The PDK used here is IHP SG13G2 with a modified .lib file: the timing, capacitance and power values were changed, while the .lef, .gds and wire RC files are unchanged. All results below are for the modified .lib, and differ from what the original PDK gives.

===== config.mk =====
export PLATFORM = ihp-sg13g2
export DESIGN_NAME = tc_timer
export DESIGN_NICKNAME = d
export VERILOG_FILES = /design/src/rtl/tc_timer_pkg.sv /design/src/rtl/tc_timer.sv
export SDC_FILE = /design/constraint.sdc
export NUM_CORES = 1
export LEC_CHECK = 0
export ABC_CLOCK_PERIOD_IN_PS = 1800
export CAP_MARGIN = 20
export CORE_MARGIN = 35
export CORE_UTILIZATION = 50
export DETAILED_ROUTE_END_ITERATION = 10
export DONT_BUFFER_PORTS = 1
export LIB_FILES = /design/modified/sg13g2_stdcell_typ_1p20V_25C.lib
export PLACE_DENSITY = 0.64
export SLEW_MARGIN = 20
export SYNTH_ARGS = -nofsm -noshare
export SYNTH_HDL_FRONTEND = slang
export SYNTH_SLANG_ARGS = --single-unit

===== constraint.sdc =====
create_clock -name Clk -period 1.8 [get_ports Clk]
set_clock_uncertainty 0.15 [all_clocks]
set_input_delay 0.18 -clock Clk [delete_from_list [all_inputs] [get_ports Clk]]
set_output_delay 0.18 -clock Clk [all_outputs]
set_load 0.05 [all_outputs]

===== src/rtl/tc_timer_pkg.sv =====
// Shared definitions for the tc_timer countdown timer: FSM states,
// register offsets, mode codes and the CTRL field layout.
package tc_timer_pkg;

  typedef enum logic [1:0] {
    TC_IDLE = 2'd0,
    TC_LOAD = 2'd1,
    TC_CNT  = 2'd2,
    TC_INT  = 2'd3
  } tc_state_e;

  localparam logic [1:0] TC_CTRL   = 2'd0;
  localparam logic [1:0] TC_PRESET = 2'd1;
  localparam logic [1:0] TC_COUNT  = 2'd2;

  localparam logic [1:0] TC_MODE_ONCE   = 2'b00;
  localparam logic [1:0] TC_MODE_PERIOD = 2'b01;

  // Bit 3 = IM, bits 2:1 = Mode, bit 0 = En.
  typedef struct packed {
    logic       im;
    logic [1:0] mode;
    logic       en;
  } tc_ctrl_t;

  // Mode codes 10 and 11 fall back to one-shot behaviour.
  function automatic logic is_periodic(input tc_ctrl_t c);
    return c.mode == TC_MODE_PERIOD;
  endfunction

endpackage


===== src/rtl/tc_timer.sv =====
// Memory-mapped countdown timer: CTRL/PRESET/COUNT register window,
// one-shot or auto-reload periodic countdown, masked interrupt request.
module tc_timer
  import tc_timer_pkg::*;
(
  input  logic        Clk,
  input  logic        Rst,
  input  logic [1:0]  Addr,
  input  logic        We,
  input  logic [31:0] Din,
  output logic [31:0] Dout,
  output logic        IRQ
);

  tc_state_e   state_q, state_d;
  tc_ctrl_t    ctrl_q, ctrl_d;
  logic [31:0] preset_q;
  logic [31:0] count_q, count_d;
  logic        irq_flag_q, irq_flag_d;

  always_ff @(posedge Clk or posedge Rst) begin
    if (Rst) begin
      state_q    <= TC_IDLE;
      ctrl_q     <= '0;
      preset_q   <= '0;
      count_q    <= '0;
      irq_flag_q <= 1'b0;
    end else begin
      state_q    <= state_d;
      ctrl_q     <= ctrl_d;
      count_q    <= count_d;
      irq_flag_q <= irq_flag_d;
      if (We && Addr == TC_PRESET)
        preset_q <= Din;
    end
  end

  // FSM decisions read only the pre-edge registers; a CTRL bus write is
  // applied last so it overrides any FSM update of CTRL or irq_flag.
  always_comb begin
    state_d    = state_q;
    ctrl_d     = ctrl_q;
    count_d    = count_q;
    irq_flag_d = irq_flag_q;

    case (state_q)
      TC_IDLE: begin
        if (ctrl_q.en)
          state_d = TC_LOAD;
      end
      TC_LOAD: begin
        count_d = preset_q;
        state_d = TC_CNT;
      end
      TC_CNT: begin
        if (!ctrl_q.en) begin
          state_d = TC_IDLE;
        end else if (count_q == '0) begin
          state_d    = TC_INT;
          irq_flag_d = 1'b1;
        end else begin
          count_d = count_q - 32'd1;
        end
      end
      TC_INT: begin
        if (is_periodic(ctrl_q)) begin
          irq_flag_d = 1'b0;
          state_d    = TC_LOAD;
        end else begin
          ctrl_d.en = 1'b0;
          state_d   = TC_IDLE;
        end
      end
      default: state_d = TC_IDLE;
    endcase

    if (We && Addr == TC_CTRL) begin
      ctrl_d     = tc_ctrl_t'(Din[3:0]);
      irq_flag_d = 1'b0;
    end
  end

  always_comb begin
    case (Addr)
      TC_CTRL:   Dout = {28'd0, ctrl_q};
      TC_PRESET: Dout = preset_q;
      TC_COUNT:  Dout = count_q;
      default:   Dout = '0;
    endcase
  end

  assign IRQ = ctrl_q.im & irq_flag_q;

endmodule


===== ihp-sg13g2_excerpts/config.mk =====
# Excerpt of ihp-sg13g2/config.mk
# A value set with ?= is a default, which the design's own settings replace.
export DONT_USE_CELLS += \
sg13g2_lgcp_1 \
sg13g2_sighold \
sg13g2_slgcp_1 \
sg13g2_dfrbp_2
export IO_PLACER_V ?= Metal2
export IO_PLACER_H ?= Metal3
export CORE_MARGIN ?= 17.5
export PLACE_DENSITY ?= 0.65
export MIN_ROUTING_LAYER    ?= Metal2
export MAX_ROUTING_LAYER    ?= Metal5

===== ihp-sg13g2_excerpts/tech.lef =====
# Excerpt of ihp-sg13g2/lef/sg13g2_tech.lef
LAYER Metal1
  TYPE ROUTING ;
  DIRECTION HORIZONTAL ;
  PITCH 0.42 ;
  WIDTH 0.16 ;
END Metal1
LAYER Metal2
  TYPE ROUTING ;
  DIRECTION VERTICAL ;
  PITCH 0.48 ;
  WIDTH 0.20 ;
END Metal2
LAYER Metal3
  TYPE ROUTING ;
  DIRECTION HORIZONTAL ;
  PITCH 0.42 ;
  WIDTH 0.20 ;
END Metal3
LAYER Metal4
  TYPE ROUTING ;
  DIRECTION VERTICAL ;
  PITCH 0.48 ;
  WIDTH 0.20 ;
END Metal4
LAYER Metal5
  TYPE ROUTING ;
  DIRECTION HORIZONTAL ;
  PITCH 0.42 ;
  WIDTH 0.20 ;
END Metal5
# Excerpt of ihp-sg13g2/lef/sg13g2_stdcell.lef
SITE CoreSite
  CLASS CORE ;
  SIZE 0.48 BY 3.78 ;
END CoreSite

===== ihp-sg13g2_excerpts/setRC.tcl =====
# Excerpt of ihp-sg13g2/setRC.tcl
# kohm/um and pF/um, for estimates until the routed wires are extracted.
set_layer_rc -layer Metal2 -resistance 2.53519E-03 -capacitance 1.69121E-04
set_layer_rc -layer Metal3 -resistance 1.54329E-03 -capacitance 1.82832E-04
set_layer_rc -layer Metal4 -resistance 6.31424E-04 -capacitance 1.66454E-04
set_layer_rc -layer Metal5 -resistance 6.84051E-04 -capacitance 8.57431E-05
set_wire_rc -signal -resistance 2.07259E-03 -capacitance 1.73072E-04
set_wire_rc -clock -resistance 2.48603E-03 -capacitance 1.44812E-04

===== ihp-sg13g2_excerpts/modified/cells.lib =====
/* Modified .lib (not the original IHP SG13G2 values) */
/* Excerpt of the modified library that the flow read. It holds, for a selection of cell families,
   the type with the most instances after synthesis of run 1. Some cells of the worst setup path
   after layout of run 1 are included. Delay tables are given for some arcs of that path, cut to the
   rows and columns near its slews and loads. Where several tables fit an arc's edges, the slowest
   sets its delay; tables that set no delay on this path are left out. The other tables are samples,
   cut to their first index points. Everything else is left out. */
/* /design/modified/sg13g2_stdcell_typ_1p20V_25C.lib (modified) */
library (sg13g2_stdcell_typ_1p20V_25C) {
  delay_model : table_lookup;
  capacitive_load_unit (1,pf);
  leakage_power_unit : "1pW";
  time_unit : "1ns";
  voltage_unit : "1V";
  nom_voltage : 1.2;
  power_lut_template (POWER_7x7ds1) {
    variable_1 : input_transition_time;
    variable_2 : total_output_net_capacitance;
  }
  lu_table_template (TIMING_DELAY_7x7ds1) {
    variable_1 : input_net_transition;
    variable_2 : total_output_net_capacitance;
  }
  power_lut_template (passive_POWER_7x1ds1) {
    variable_1 : input_transition_time;
  }
  cell (sg13g2_a21o_1) {
    area : 12.7008;
    pin (X) {
      direction : "output";
      function : "((A1*A2)+B1)";
      timing () {
        related_pin : "A1";
        timing_sense : positive_unate;
        timing_type : combinational;
        when : "!B1";
        cell_fall (TIMING_DELAY_7x7ds1) {
          index_1 ("0.0966, 0.174, 0.3294");
          index_2 ("0.001, 0.0234");
          values ( \
            "0.115818, 0.176919", \
            "0.134903, 0.197677", \
            "0.162691, 0.22894" \
          );
        }
      }
    }
    pin (A1) {
      direction : "input";
      capacitance : 0.00274476;
      rise_capacitance : 0.00273708;
      fall_capacitance : 0.00275244;
    }
    pin (A2) {
      direction : "input";
      capacitance : 0.00283541;
      rise_capacitance : 0.0028799;
      fall_capacitance : 0.00279091;
    }
    pin (B1) {
      direction : "input";
      capacitance : 0.00265795;
      rise_capacitance : 0.00272292;
      fall_capacitance : 0.00259298;
    }
  }
  cell (sg13g2_a22oi_1) {
    area : 10.8486;
    cell_leakage_power : 261.066;
    pin (Y) {
      direction : "output";
      function : "!((A1*A2)+(B1*B2))";
    }
    pin (A1) {
      direction : "input";
      capacitance : 0.00313465;
      rise_capacitance : 0.00311138;
      fall_capacitance : 0.00315792;
    }
    pin (A2) {
      direction : "input";
      capacitance : 0.00312665;
      rise_capacitance : 0.00317853;
      fall_capacitance : 0.00307477;
    }
    pin (B1) {
      direction : "input";
      capacitance : 0.00306825;
      rise_capacitance : 0.0032068;
      fall_capacitance : 0.00292971;
    }
    pin (B2) {
      direction : "input";
      capacitance : 0.00304554;
      rise_capacitance : 0.00310958;
      fall_capacitance : 0.00298152;
    }
  }
  cell (sg13g2_and2_1) {
    area : 9.072;
    cell_leakage_power : 262.835;
    pin (X) {
      direction : "output";
      function : "(A*B)";
    }
    pin (A) {
      direction : "input";
      capacitance : 0.00269511;
      rise_capacitance : 0.00269703;
      fall_capacitance : 0.00269318;
    }
    pin (B) {
      direction : "input";
      capacitance : 0.00268829;
      rise_capacitance : 0.00274487;
      fall_capacitance : 0.0026317;
    }
  }
  cell (sg13g2_and4_1) {
    area : 14.5152;
    pin (X) {
      direction : "output";
      function : "(A*B*C*D)";
      timing () {
        related_pin : "B";
        timing_sense : positive_unate;
        timing_type : combinational;
        cell_rise (TIMING_DELAY_7x7ds1) {
          index_1 ("0.174, 0.3294");
          index_2 ("0.0234, 0.039");
          values ( \
            "0.315969, 0.37026", \
            "0.362948, 0.417657" \
          );
        }
      }
    }
    pin (A) {
      direction : "input";
      capacitance : 0.00251196;
      rise_capacitance : 0.00249778;
      fall_capacitance : 0.00252613;
    }
    pin (B) {
      direction : "input";
      capacitance : 0.00264554;
      rise_capacitance : 0.00268208;
      fall_capacitance : 0.00260899;
    }
    pin (C) {
      direction : "input";
      capacitance : 0.00264066;
      rise_capacitance : 0.00268707;
      fall_capacitance : 0.00259425;
    }
    pin (D) {
      direction : "input";
      capacitance : 0.0026491;
      rise_capacitance : 0.00270551;
      fall_capacitance : 0.00259268;
    }
  }
  cell (sg13g2_buf_1) {
    area : 7.2576;
    cell_leakage_power : 134.587;
    pin (X) {
      direction : "output";
      function : "A";
      timing () {
        related_pin : "A";
        timing_sense : positive_unate;
        timing_type : combinational;
        cell_rise (TIMING_DELAY_7x7ds1) {
          index_1 ("0.0186, 0.0966");
          index_2 ("0.001, 0.0234");
          values ( \
            "0.0472159, 0.109549", \
            "0.0788256, 0.141767" \
          );
        }
      }
    }
    pin (A) {
      direction : "input";
      capacitance : 0.00181071;
      rise_capacitance : 0.00183418;
      fall_capacitance : 0.00178724;
    }
  }
  cell (sg13g2_dfrbpq_1) {
    area : 48.9888;
    cell_leakage_power : 515.621;
    pin (Q) {
      direction : "output";
      function : "IQ";
      timing () {
        related_pin : "CLK";
        timing_sense : non_unate;
        timing_type : rising_edge;
        cell_fall (TIMING_DELAY_7x7ds1) {
          index_1 ("0.0186, 0.0966, 0.174");
          index_2 ("0.001, 0.0234, 0.039, 0.0648");
          values ( \
            "0.166628, 0.225847, 0.263229, 0.324928", \
            "0.207246, 0.266601, 0.304131, 0.365797", \
            "0.234551, 0.293876, 0.331365, 0.393011" \
          );
        }
      }
    }
    pin (CLK) {
      direction : "input";
      capacitance : 0.00252041;
      rise_capacitance : 0.00270211;
      fall_capacitance : 0.00230842;
      internal_power () {
        rise_power (passive_POWER_7x1ds1) {
          index_1 ("0.0186, 0.0966");
          values ( \
            "0.0113782, 0.0109803" \
          );
        }
      }
    }
    pin (D) {
      direction : "input";
      capacitance : 0.00129185;
      rise_capacitance : 0.00128267;
      fall_capacitance : 0.00130105;
    }
    pin (RESET_B) {
      direction : "input";
      capacitance : 0.00462886;
      rise_capacitance : 0.0046379;
      fall_capacitance : 0.00462133;
    }
    ff (IQ,IQN) {
      clear : "RESET_B'";
      clocked_on : "CLK";
      next_state : "D";
    }
  }
  cell (sg13g2_inv_1) {
    area : 5.4432;
    cell_leakage_power : 59.853;
    pin (Y) {
      direction : "output";
      function : "!(A)";
      timing () {
        related_pin : "A";
        timing_sense : negative_unate;
        timing_type : combinational;
        cell_rise (TIMING_DELAY_7x7ds1) {
          index_1 ("0.0186, 0.0966");
          index_2 ("0.001, 0.0234");
          values ( \
            "0.0143953, 0.0594278", \
            "0.0278834, 0.0891653" \
          );
        }
      }
    }
    pin (A) {
      direction : "input";
      capacitance : 0.0031542;
      rise_capacitance : 0.00321112;
      fall_capacitance : 0.00309728;
    }
  }
  cell (sg13g2_mux2_1) {
    area : 18.144;
    cell_leakage_power : 330.094;
    pin (X) {
      direction : "output";
      function : "(!S*A0)+(S*A1)";
      timing () {
        related_pin : "A0";
        timing_sense : positive_unate;
        timing_type : combinational;
        cell_rise (TIMING_DELAY_7x7ds1) {
          index_1 ("0.0186, 0.0966");
          index_2 ("0.001, 0.0234");
          values ( \
            "0.055989, 0.106037", \
            "0.081157, 0.13144" \
          );
        }
      }
      internal_power () {
        related_pin : "S";
        rise_power (POWER_7x7ds1) {
          index_1 ("0.0186, 0.0966");
          index_2 ("0.001, 0.0234");
          values ( \
            "0.00825986, 0.00860621", \
            "0.00817674, 0.00850552" \
          );
        }
      }
    }
    pin (A0) {
      direction : "input";
      capacitance : 0.00286397;
      rise_capacitance : 0.0029077;
      fall_capacitance : 0.00282022;
    }
    pin (A1) {
      direction : "input";
      capacitance : 0.00297115;
      rise_capacitance : 0.00301471;
      fall_capacitance : 0.00292759;
    }
    pin (S) {
      direction : "input";
      capacitance : 0.00520182;
      rise_capacitance : 0.00524949;
      fall_capacitance : 0.00515415;
    }
  }
  cell (sg13g2_nand2_1) {
    area : 7.2576;
    cell_leakage_power : 86.1203;
    pin (Y) {
      direction : "output";
      function : "!(A*B)";
      timing () {
        related_pin : "A";
        timing_sense : negative_unate;
        timing_type : combinational;
        cell_rise (TIMING_DELAY_7x7ds1) {
          index_1 ("0.0186, 0.0966");
          index_2 ("0.001, 0.0234, 0.039");
          values ( \
            "0.0270344, 0.103364, 0.154814", \
            "0.0520097, 0.15412, 0.207406" \
          );
        }
      }
    }
    pin (A) {
      direction : "input";
      capacitance : 0.00279935;
      rise_capacitance : 0.00283981;
      fall_capacitance : 0.00275889;
    }
    pin (B) {
      direction : "input";
      capacitance : 0.00288878;
      rise_capacitance : 0.00300315;
      fall_capacitance : 0.00277439;
    }
  }
  cell (sg13g2_nor2_1) {
    area : 7.2576;
    cell_leakage_power : 155.896;
    pin (Y) {
      direction : "output";
      function : "!(A+B)";
    }
    pin (A) {
      direction : "input";
      capacitance : 0.00340556;
      rise_capacitance : 0.00337364;
      fall_capacitance : 0.00343748;
    }
    pin (B) {
      direction : "input";
      capacitance : 0.00326935;
      rise_capacitance : 0.0033519;
      fall_capacitance : 0.00318678;
    }
  }
  cell (sg13g2_nor4_1) {
    area : 10.8864;
    pin (Y) {
      direction : "output";
      function : "!(A+B+C+D)";
      timing () {
        related_pin : "A";
        timing_sense : negative_unate;
        timing_type : combinational;
        cell_rise (TIMING_DELAY_7x7ds1) {
          index_1 ("0.0186, 0.0966");
          index_2 ("0.001, 0.0234");
          values ( \
            "0.113553, 0.37495", \
            "0.138338, 0.4005" \
          );
        }
      }
    }
    pin (A) {
      direction : "input";
      capacitance : 0.00334516;
      rise_capacitance : 0.00330669;
      fall_capacitance : 0.00338362;
    }
    pin (B) {
      direction : "input";
      capacitance : 0.00336336;
      rise_capacitance : 0.00335313;
      fall_capacitance : 0.00337357;
    }
    pin (C) {
      direction : "input";
      capacitance : 0.00332901;
      rise_capacitance : 0.00334451;
      fall_capacitance : 0.0033135;
    }
    pin (D) {
      direction : "input";
      capacitance : 0.0031725;
      rise_capacitance : 0.0032754;
      fall_capacitance : 0.00306962;
    }
  }
  cell (sg13g2_o21ai_1) {
    area : 9.072;
    cell_leakage_power : 193.759;
    pin (Y) {
      direction : "output";
      function : "!((A1+A2)*B1)";
      timing () {
        related_pin : "A1";
        timing_sense : negative_unate;
        timing_type : combinational;
        cell_rise (TIMING_DELAY_7x7ds1) {
          index_1 ("0.0186, 0.0966, 0.174");
          index_2 ("0.001, 0.0234, 0.039");
          values ( \
            "0.0507995, 0.169957, 0.251548", \
            "0.0724647, 0.194584, 0.276391", \
            "0.0865518, 0.215661, 0.297767" \
          );
        }
      }
      internal_power () {
        related_pin : "B1";
        rise_power (POWER_7x7ds1) {
          index_1 ("0.0186, 0.0966");
          index_2 ("0.001, 0.0234");
          values ( \
            "0.00160531, 0.00209212", \
            "0.00145993, 0.00186839" \
          );
        }
      }
    }
    pin (A1) {
      direction : "input";
      capacitance : 0.00343898;
      rise_capacitance : 0.00353346;
      fall_capacitance : 0.0033445;
    }
    pin (A2) {
      direction : "input";
      capacitance : 0.00340741;
      rise_capacitance : 0.00359809;
      fall_capacitance : 0.00321673;
    }
    pin (B1) {
      direction : "input";
      capacitance : 0.00327382;
      rise_capacitance : 0.00336561;
      fall_capacitance : 0.00318203;
    }
  }
  cell (sg13g2_or4_1) {
    area : 14.5152;
    cell_leakage_power : 163.824;
    pin (X) {
      direction : "output";
      function : "(A+B+C+D)";
      timing () {
        related_pin : "B";
        timing_sense : positive_unate;
        timing_type : combinational;
        cell_fall (TIMING_DELAY_7x7ds1) {
          index_1 ("0.0186, 0.0966");
          index_2 ("0.001, 0.0234");
          values ( \
            "0.195831, 0.289719", \
            "0.224479, 0.318536" \
          );
        }
      }
    }
    pin (A) {
      direction : "input";
      capacitance : 0.00261373;
      rise_capacitance : 0.00262703;
      fall_capacitance : 0.00260043;
    }
    pin (B) {
      direction : "input";
      capacitance : 0.00252212;
      rise_capacitance : 0.00255757;
      fall_capacitance : 0.00248668;
    }
    pin (C) {
      direction : "input";
      capacitance : 0.00248903;
      rise_capacitance : 0.00254052;
      fall_capacitance : 0.00243755;
    }
    pin (D) {
      direction : "input";
      capacitance : 0.00240611;
      rise_capacitance : 0.00251144;
      fall_capacitance : 0.00230079;
    }
  }
}

Results with the modified .lib:
Word-level counts from Yosys, hierarchy flattened
Cells that the tools add are included.

storage, ports and cells
  flip-flop bits (word level) = 71
  bits of input ports = 37
  output and inout port bits = 33
  logic and storage cells = 52

cells by class
  add/sub/neg operators = 1
  equal/unequal tests = 14
  mux-type cells = 17
  bitwise gates (word level) = 1
  reductions and logical operators = 12

operators with widths
  kind                     count
  $pmux W32 S3             1
  $mux W32                 2
  $pmux W32 S2             1
  $logic_not A32 Y1        1
  $sub A32 B1 Y32 const B  1
  $ne A3 B3 Y1 const B     4
  $mux W1                  8
  $pmux W2 S4              1
  $eq A2 B1 Y1 const B     3
  $eq A2 B2 Y1 const B     3
  $mux W2                  3
  $ne A2 B2 Y1 const B     3
  $logic_not A2 Y1         2
  $reduce_and A2 Y1        2
  $reduce_and A4 Y1        1
  $reduce_bool A2 Y1       2
  $reduce_and A3 Y1        1
  $reduce_bool A3 Y1       1
  $logic_and A1 B1 Y1      2
  $ne A2 B1 Y1 const B     1
  $pmux W1 S2              1
  $and A1 B1 Y1            1

Depth between registers and ports, before layout
Gate-level depths: netlist of run 1.

  word-level depth = 5
  gate-level depth with buffers = 11
  mapped depth without buffers = 6

Worst setup path after synthesis of run 1
OpenSTA, ideal clock, no wires.

  path type = register to register
  from = reg count_q[20]
  to = reg count_q[29]
  library setup time = 0.125 ns
  data arrival time = 1.253 ns
  data required time = 1.525 ns
  slack = 0.272 ns
  stages on the path, launching flop included = 9
  path buffers = 3
  period minus slack after synthesis = 1.528 ns
  path through = dfrbpq_1 buf_8 or4_1 buf_4 or4_1 buf_4 or4_1 a221oi_1 a21o_1

between the ends
  longest elaborated chain between the ends = 4
  elaborated cells on any way between the ends = 7
  classes of those cells = 1 x add/sub; 1 x eq/ne; 3 x mux; 2 x reduce/logical

ends and longest elaborated chain
  element                 RTL line        RTL
  start, declared         tc_timer.sv:18  logic [31:0] count_q, count_d;
  start signal, assigned  tc_timer.sv:31  count_q <= count_d;
  $sub A32 B1 Y32         tc_timer.sv:62  count_d = count_q - 32'd1;
  $mux W32                tc_timer.sv:58  end else if (count_q == '0) begin
  $mux W32                tc_timer.sv:56  if (!ctrl_q.en) begin
  $pmux W32 S2            tc_timer.sv:46  case (state_q)

Several ways; a longest one is shown, not always the timed one. The select of a mux whose other input is x is not followed.
A chain may end at the register's enable or synchronous reset.

Worst setup path in the final report of run 1
  from = reg count_q[20]
  to = reg count_q[26]

The elaborated chain is that of the path after synthesis.

Use of the excerpt's cells after synthesis of run 1
instances and area
  library cell                   count  area of all instances (um^2)
  dfrbpq_1                       71     3478.2
  o21ai_1                        52     471.7
  a22oi_1                        42     455.6
  mux2_1                         40     725.8
  buf_1                          39     283.0
  inv_1                          36     196.0
  nand2_1                        23     166.9
  and2_1                         22     199.6
  nor2_1                         17     123.4
  or4_1                          12     174.2
  nor4_1                         11     119.8
  a21o_1                         9      114.3
  and4_1                         2      29.0
  types not in the excerpt (19)  121    1340.8
  all cells                      497    7878.4

Slew, load and delay along the final worst setup path of run 1
Extracted parasitics: loads include the wires, and delays are computed at the effective capacitance, not at the whole load.

launch
  path type = register to register
  launch clock arrival = 0.2814 ns

arcs
  library cell  pins    edge in and out  wire delay to the input (ns)  input slew (ns)  fanout  load (pF)  cell delay (ns)  output arrival (ns)
  dfrbpq_1      CLK->Q  rise->fall       0.0000                        0.0286           5       0.0239     0.2320           0.5134
  or4_1         B->X    fall->fall       0.0003                        0.0854           3       0.0128     0.2698           0.7836
  nor4_1        A->Y    fall->rise       0.0002                        0.0786           2       0.0101     0.2391           1.0228
  and4_1        B->X    rise->rise       0.0001                        0.2184           5       0.0317     0.3582           1.3811
  nor2_2        A->Y    rise->fall       0.0002                        0.1743           8       0.0538     0.1650           1.5464
  a21o_1        A1->X   fall->fall       0.0012                        0.1234           1       0.0032     0.1286           1.6763

at the end point
  data arrival time = 1.6763 ns
  data required time = 1.8078 ns
  slack = 0.1315 ns

Results with the modified .lib:
==> results of run 1 <==
[kinds of logic after synthesis]
| kind of cell | count (synthesis) | share of synthesized area (%) |
|---|---|---|
| AOI/OAI and AO/OA | 132 | 16.8 |
| DFF | 71 | 44.1 |
| buffers and inverters | 97 | 10.4 |
| muxes | 40 | 9.21 |
| and+or+nand+nor | 157 | 19.4 |
[routing by layer]
layer	routed length (um)	vias to the layer above
Metal3	8830	91
Metal4	439	2
Metal1	-	1954
Metal2	8100	1773
Metal5	6	-
[worst max-delay path, delay by kind of cell, from the launching register on]
family / cells / cell delay [ns]
and+or+nand+nor: 4 / 1.04
DFF: 1 / 0.23
AOI/OAI and AO/OA: 1 / 0.13
[placed cells by master, fill, tap and decap left out, types with 11 or more instances in the layout]
cell type      instances
dfrbpq_1              71
buf_1                 67
o21ai_1               52
a22oi_1               42
mux2_1                40
dlygate4sd3_1         39
inv_1                 36
a21oi_1               25
nand2_1               23
and2_1                22
nand3_1               21
nor2_1                17
buf_8                 16
nor3_1                13
or4_1                 12
nor4_1                11
[synth_stat cells]
cell / instances / share of area, %
nand4_1: 4 / 0.55
nor2_1: 17 / 1.6
and4_1: 2 / 0.37
and3_1: 1 / 0.16
o21ai_1: 52 / 6.0
nor4_2: 4 / 1.1
a221oi_1: 4 / 0.74
nor2b_1: 10 / 1.2
buf_4: 6 / 1.1
a21o_1: 9 / 1.5
or3_1: 2 / 0.32
buf_16: 1 / 0.58
nand2_2: 2 / 0.28
nand2_1: 23 / 2.1
nor4_1: 11 / 1.5
and2_1: 22 / 2.5
nor2_2: 1 / 0.14
dfrbpq_1: 71 / 44
inv_2: 1 / 0.092
inv_1: 36 / 2.5
or2_1: 5 / 0.58
nor3_2: 1 / 0.21
or4_1: 12 / 2.2
nand2b_1: 6 / 0.69
mux2_1: 40 / 9.2
buf_8: 5 / 1.5
nor3_1: 13 / 1.5
buf_2: 9 / 1.0
a21oi_1: 25 / 2.9
a22oi_1: 42 / 5.8
nand3_1: 21 / 2.4
buf_1: 39 / 3.6
[registers in the layout (all words and copies together) (netlist names)]
register	flops
count_q	32
preset_q	32
ctrl_q	4
state_q	2
irq_flag_q	1
[worst max-delay path by stage]
stage / from / cells after the start / end / slack (ns)
after global placement: count_q[20] / 5 / count_q[27] / 0.21
after detailed placement: count_q[20] / 5 / count_q[26] / 0.15
final: count_q[20] / 5 / count_q[26] / 0.13
after floorplan: count_q[20] / 8 / count_q[29] / 0.27
after global routing: count_q[20] / 6 / count_q[3] / 0.0004
after CTS: count_q[20] / 6 / count_q[25] / 0.14
[power by group through the flow]
| stage | registers (mW) | clock network, mW | logic [mW] |
|---|---|---|---|
| after CTS | 3.27 | 1.17 | 1.86 |
| after floorplan | 3.09 | 0 | 1.71 |
| after detailed placement | 3.29 | 0 | 1.79 |
| after global placement | 3.28 | 0 | 1.76 |
| after global routing | 3.33 | 1.22 | 2.05 |
| final | 3.28 | 1.14 | 1.87 |
[through the flow]
step | cell area, um^2 | hold slack, ns | worst slack (ns) | utilization [%] | power [mW]
after global routing | 8950 | 0.164 | 0.000430 | 59.0 | 6.60
after floorplan | 7880 | 0.124 | 0.272 | - | 4.80
final | 8950 | 0.156 | 0.132 | 59.0 | 6.29
after detailed placement | 7790 | 0.136 | 0.146 | 51.4 | 5.08
after CTS | 8950 | 0.156 | 0.141 | 59.0 | 6.30
after global placement | 7790 | 0.137 | 0.210 | 51.4 | 5.04
[final cells by class]
type | count | area share, %
multi-input combinational | 329 | 40.1
inverter | 37 | 2.27
sequential | 71 | 38.9
clock buffer | 26 | 5.84
timing repair buffer | 110 | 13.0
[repair_timing]
action                                 in CTS  in global routing
hold buffers                               39                  0
endpoints found under the hold margin      40                  0
setup endpoints to repair                   0                 10
==> impl_metrics.toml, run 1 <==
[outcome]
status = "complete, but fails checks"
violations = "fanout limit"

[global_routing]
metal3_usage_pct = 10.9
grt_overflow = 0
grt_usage_pct = 5.94
grt_use_metal4_pct = 0
grt_max_degree = 17
top_usage_layer = "Metal2"
grtUsagemetal2_pct = 13.1
antenna_found_initial = 0
grt_first_pass_wirelength_um = 26600
grt_pass1_vias = 3924

[pwr]
p_per_area_nw_per_um2 = 703
vdd_ir_drop_max_v = 0.0106
intPower_mw = 4.35
p_leak_nw = 556
p_sw_mw = 1.94
pwr-share-comb_pct = 29.7
swShare_pct = 30.8
seq_power_share_pct = 52.2
clock_power_share_pct = 18.1

[worst_hold_path]
min_to = "count_q[21]"
hold_depth = 2
min_path_type = "flop to flop"
hold_start = "count_q[21]"

[synthesis]
synthCells = 497
synth.distinct_cells = 32
synth_nets = 534
ys_ff_latch = 71
syn_area_um2 = 7880
yosysSeqAreaShare_pct = 44.1
syn_area_per_cell_um2 = 15.9
yosys_warnings = 1

[setup_path]
critPathMaxStageDelay_ns = 0.36
r2r-end = "count_q[26]"
path_cells = "or4_1 > nor4_1 > and4_1 > nor2_2 > a21o_1"
crit_arrival_ns = 1.68
required_ns = 1.81
r2r_cells = 5
r2r_start = "count_q[20]"
reg2reg_slack_ns = 0.13
crit_fanout = 8
crit_path_end_kind = "flop"
worstSetupStartpointType = "flop"
path_class = "flop to flop"
crit_slowest_cell = "and4_1"

[placed_design]
port-buffer-count = 0
dpl.cell_count = 508
gp_congestion = 0.509
dp_hpwl_um = 13700

[sta]
worstMarginPinSlew_ns = 0.449
relSlewSlack_pct = 82.1
post-route-period-util_pct = 92.7
rsz0062_at_grt = "no"
timing.final.crit_period_ns = 1.67
tns_ns = 0
drv_fanout = 1
final_hold_viol_count = 0
timing.final.max_slew_violations = 0
finalSetupViolCount = 0
max_freq_ghz = 0.599

[floorplanning]
tapCellCount = 0
pin_count = 70
core_um2 = 15200
die_x_um = 196
row_count = 32
die_h_um = 196
die-area_um2 = 38200
start_util_pct = 52.0

[routing]
antenna_left = 0
wl_per_cell_um = 30.3
drt-pass1-iter-count = 4
drt_iter0_drc = 151
route.detailed.drc = 0
totalWireLength_um = 17400
vias_per_cell = 6.67
vias = 3820

[finish]
finalNetCount = 603
multi_input_area_um2 = 3580
layout-area-overhead-vs-synth_pct = 13.5
fin_cells = 573
fillers = 797
seq_area_um2 = 3480
antenna_cells = 0
layout-drive-gt1-share_pct = 6.81

[cts]
clk_path_buf_depth = 2
cts_made_buffers = 17
cts_tree = "done"
clkLatencyLatePin_ns = 0.28
clk_pin_slew_ns = 0.03
postCtsSetupBuffers = 0
cts_root_buffer = "buf_4"
cts_resized = 0
h-tree-depth = 4
cts_sinks = 71

[flow_run]
max_cap_viol_count = 0
Power figures use the tool's default switching activity.
==> run 2, diff against run 1 <==
--- a/config.mk
+++ b/config.mk
@@ -12,7 +12,7 @@
 export DETAILED_ROUTE_END_ITERATION = 10
 export DONT_BUFFER_PORTS = 1
 export LIB_FILES = /design/modified/sg13g2_stdcell_typ_1p20V_25C.lib
-export PLACE_DENSITY = 0.64
+export PLACE_DENSITY = 0.67
 export SLEW_MARGIN = 20
 export SYNTH_ARGS = -nofsm -noshare
 export SYNTH_HDL_FRONTEND = slang
Results with the modified .lib:
==> run 2 against run 1 <==
Compared with the run above: the run still ends with fanout limit unresolved; sequential power about the same; combinational power up 2%; first-iteration DRC count up 26%; worst setup slack worse by 0.045 ns; via count down 0.18%; critical path depth up 1; sequential cell count unchanged; maximum frequency down 2.6%; global-route usage up 0.15 points; register-to-register slack worse by 0.05 ns; total power up 0.46%; critical path type unchanged; largest power group unchanged.
==> impl_metrics.toml, run 2 (synthesized netlist as in run 1, its figures left out) <==
[worst_hold_path]
min_to = "count_q[21]"
hold_start = "count_q[21]"
min_path_type = "flop to flop"
hold_depth = 2

[routing]
drt-pass1-iter-count = 4
vias = 3813
route.detailed.drc = 0
totalWireLength_um = 17700
antenna_left = 0
wl_per_cell_um = 31.0
vias_per_cell = 6.67
drt_iter0_drc = 190

[finish]
final_cell_mix = "dfrbpq_1 (71), buf_1 (69), o21ai_1 (52)"
final_common_cell = "dfrbpq_1"
layout-area-overhead-vs-synth_pct = 13.2
design_area_um2 = 8920
antenna_cells = 0
layout-drive-gt1-share_pct = 6.64
finalNetCount = 602
reg_top3 = "count_q: 32 flops, preset_q: 32 flops, ctrl_q: 4 flops"
fin_cells = 572

[sta]
rsz0062_at_grt = "no"
post-route-period-util_pct = 95.2
timing.final.max_slew_violations = 0
final_hold_viol_count = 0
drv_fanout = 1
relSlewSlack_pct = 82.1
max_freq_ghz = 0.584
tns_ns = 0
worstMarginPinSlew_ns = 0.450
timing.final.crit_period_ns = 1.71
finalSetupViolCount = 0

[setup_path]
crit_arrival_ns = 1.73
required_ns = 1.82
path_class = "flop to flop"
r2r-end = "count_q[29]"
r2r_start = "count_q[20]"
crit_fanout = 5
worstSetupStartpointType = "flop"
crit_path_end_kind = "flop"
critPathMaxStageDelay_ns = 0.32
crit_slowest_cell = "or4_1"
crit_top_cell = "or4_1"
crit_buf_inv = 1
cp_top_family = "simple AND/OR/NAND/NOR gates"
path_cells = "or4_1 > buf_1 > or4_1 > or4_1 > a221oi_1 > a21o_1"
r2r_cells = 6
reg2reg_slack_ns = 0.09

[cts]
cts_made_buffers = 17
clkLatencyLatePin_ns = 0.29
cts_sinks = 71
clk_path_buf_depth = 2
cts_tree = "done"
h-tree-depth = 4
clk_pin_slew_ns = 0.03
cts_root_buffer = "buf_4"

[pwr]
swShare_pct = 31.1
vdd_ir_drop_max_v = 0.0158
intPower_mw = 4.35
pwr-share-comb_pct = 30.2
clock_power_share_pct = 18.2
p_per_area_nw_per_um2 = 708
p_leak_nw = 561
p_sw_mw = 1.96
seq_power_share_pct = 51.6

[flow_run]
max_cap_viol_count = 0

[placed_design]
gp_congestion = 0.515
dpl-instance-area_um2 = 7790
dpl.cell_count = 509
port-buffer-count = 0
dp_hpwl_um = 13800

[floorplanning]
die_h_um = 196
pin_count = 70
core_um2 = 15200
die_x_um = 196
tapCellCount = 0
die-area_um2 = 38200
row_count = 32
start_util_pct = 52.0

[outcome]
violations = "fanout limit"
status = "complete, but fails checks"

[global_routing]
grt_first_pass_wirelength_um = 27200
grt_pass1_vias = 3965
antenna_found_initial = 0
grt_usage_pct = 6.09
grt_max_degree = 17
grt_overflow = 0
run 2: cell types whose count changed in the layout (fill, tap and decap cells not counted):
| cell | delta |
|---|---|
| buf_2 | -1 |
| buf_1 | +2 |
| dlygate4sd3_1 | -2 |
run 2: how the worst max path moves through the flow:
stage / from / endpoint / slack (ns) / cells after the start
floorplan: count_q[20] / count_q[29] / 0.27 / 8
global placement: count_q[20] / count_q[29] / 0.15 / 6
detailed placement: count_q[20] / count_q[29] / 0.12 / 6
CTS: count_q[20] / count_q[29] / 0.11 / 6
global route: count_q[20] / count_q[29] / 0.03 / 6
finish: count_q[20] / count_q[29] / 0.09 / 6
run 2: routing by layer:
| layer | GRT usage [%] | wire (um) | vias up |
|---|---|---|---|
| Metal1 | - | - | 1951 |
| Metal2 | 13.3 | 8170 | 1786 |
| Metal3 | 11.2 | 9100 | 76 |
| Metal4 | 0 | 464 | 0 |
| Metal5 | 0 | 0 | - |
run 2: through the flow:
stage	setup WS, ns	power [mW]	util, %	hold slack (ns)
2_1_floorplan	0.272	4.80	-	0.124
3_3_place_gp	0.155	5.06	51.4	0.133
3_5_place_dp	0.117	5.11	51.4	0.135
4_1_cts	0.107	6.33	58.9	0.154
5_1_grt	0.0275	6.64	58.9	0.154
6_report	0.0864	6.32	58.9	0.160
run 2: what timing repair did:
| action | 4_1_cts | 5_1_grt |
|---|---|---|
| hold buffers | 37 | 0 |
| endpoints found under the hold margin | 42 | 0 |
| setup buffers | 0 | 0 |
| gates resized for setup | 0 | 0 |
run 2: layout make-up:
cell class	count	area [um^2]
Fill cell	789	6230
Inverter	37	203
Sequential cell	71	3480
Multi-Input combinational cell	329	3580
Clock buffer	26	523
Timing Repair Buffer	109	1130
run 2: tightest hold or removal path: stages (launching register included):
cell      delay, ns
dfrbpq_1       0.21
o21ai_1        0.04
o21ai_1        0.03
run 2: power by group through the flow:
stage          sequential [mW]  combinational [mW]  clock [mW]
6_report                  3.26                1.91        1.15
5_1_grt                   3.31                2.10        1.23
4_1_cts                   3.26                1.90        1.17
3_5_place_dp              3.28                1.83           0
3_3_place_gp              3.25                1.81           0
2_1_floorplan             3.09                1.71           0
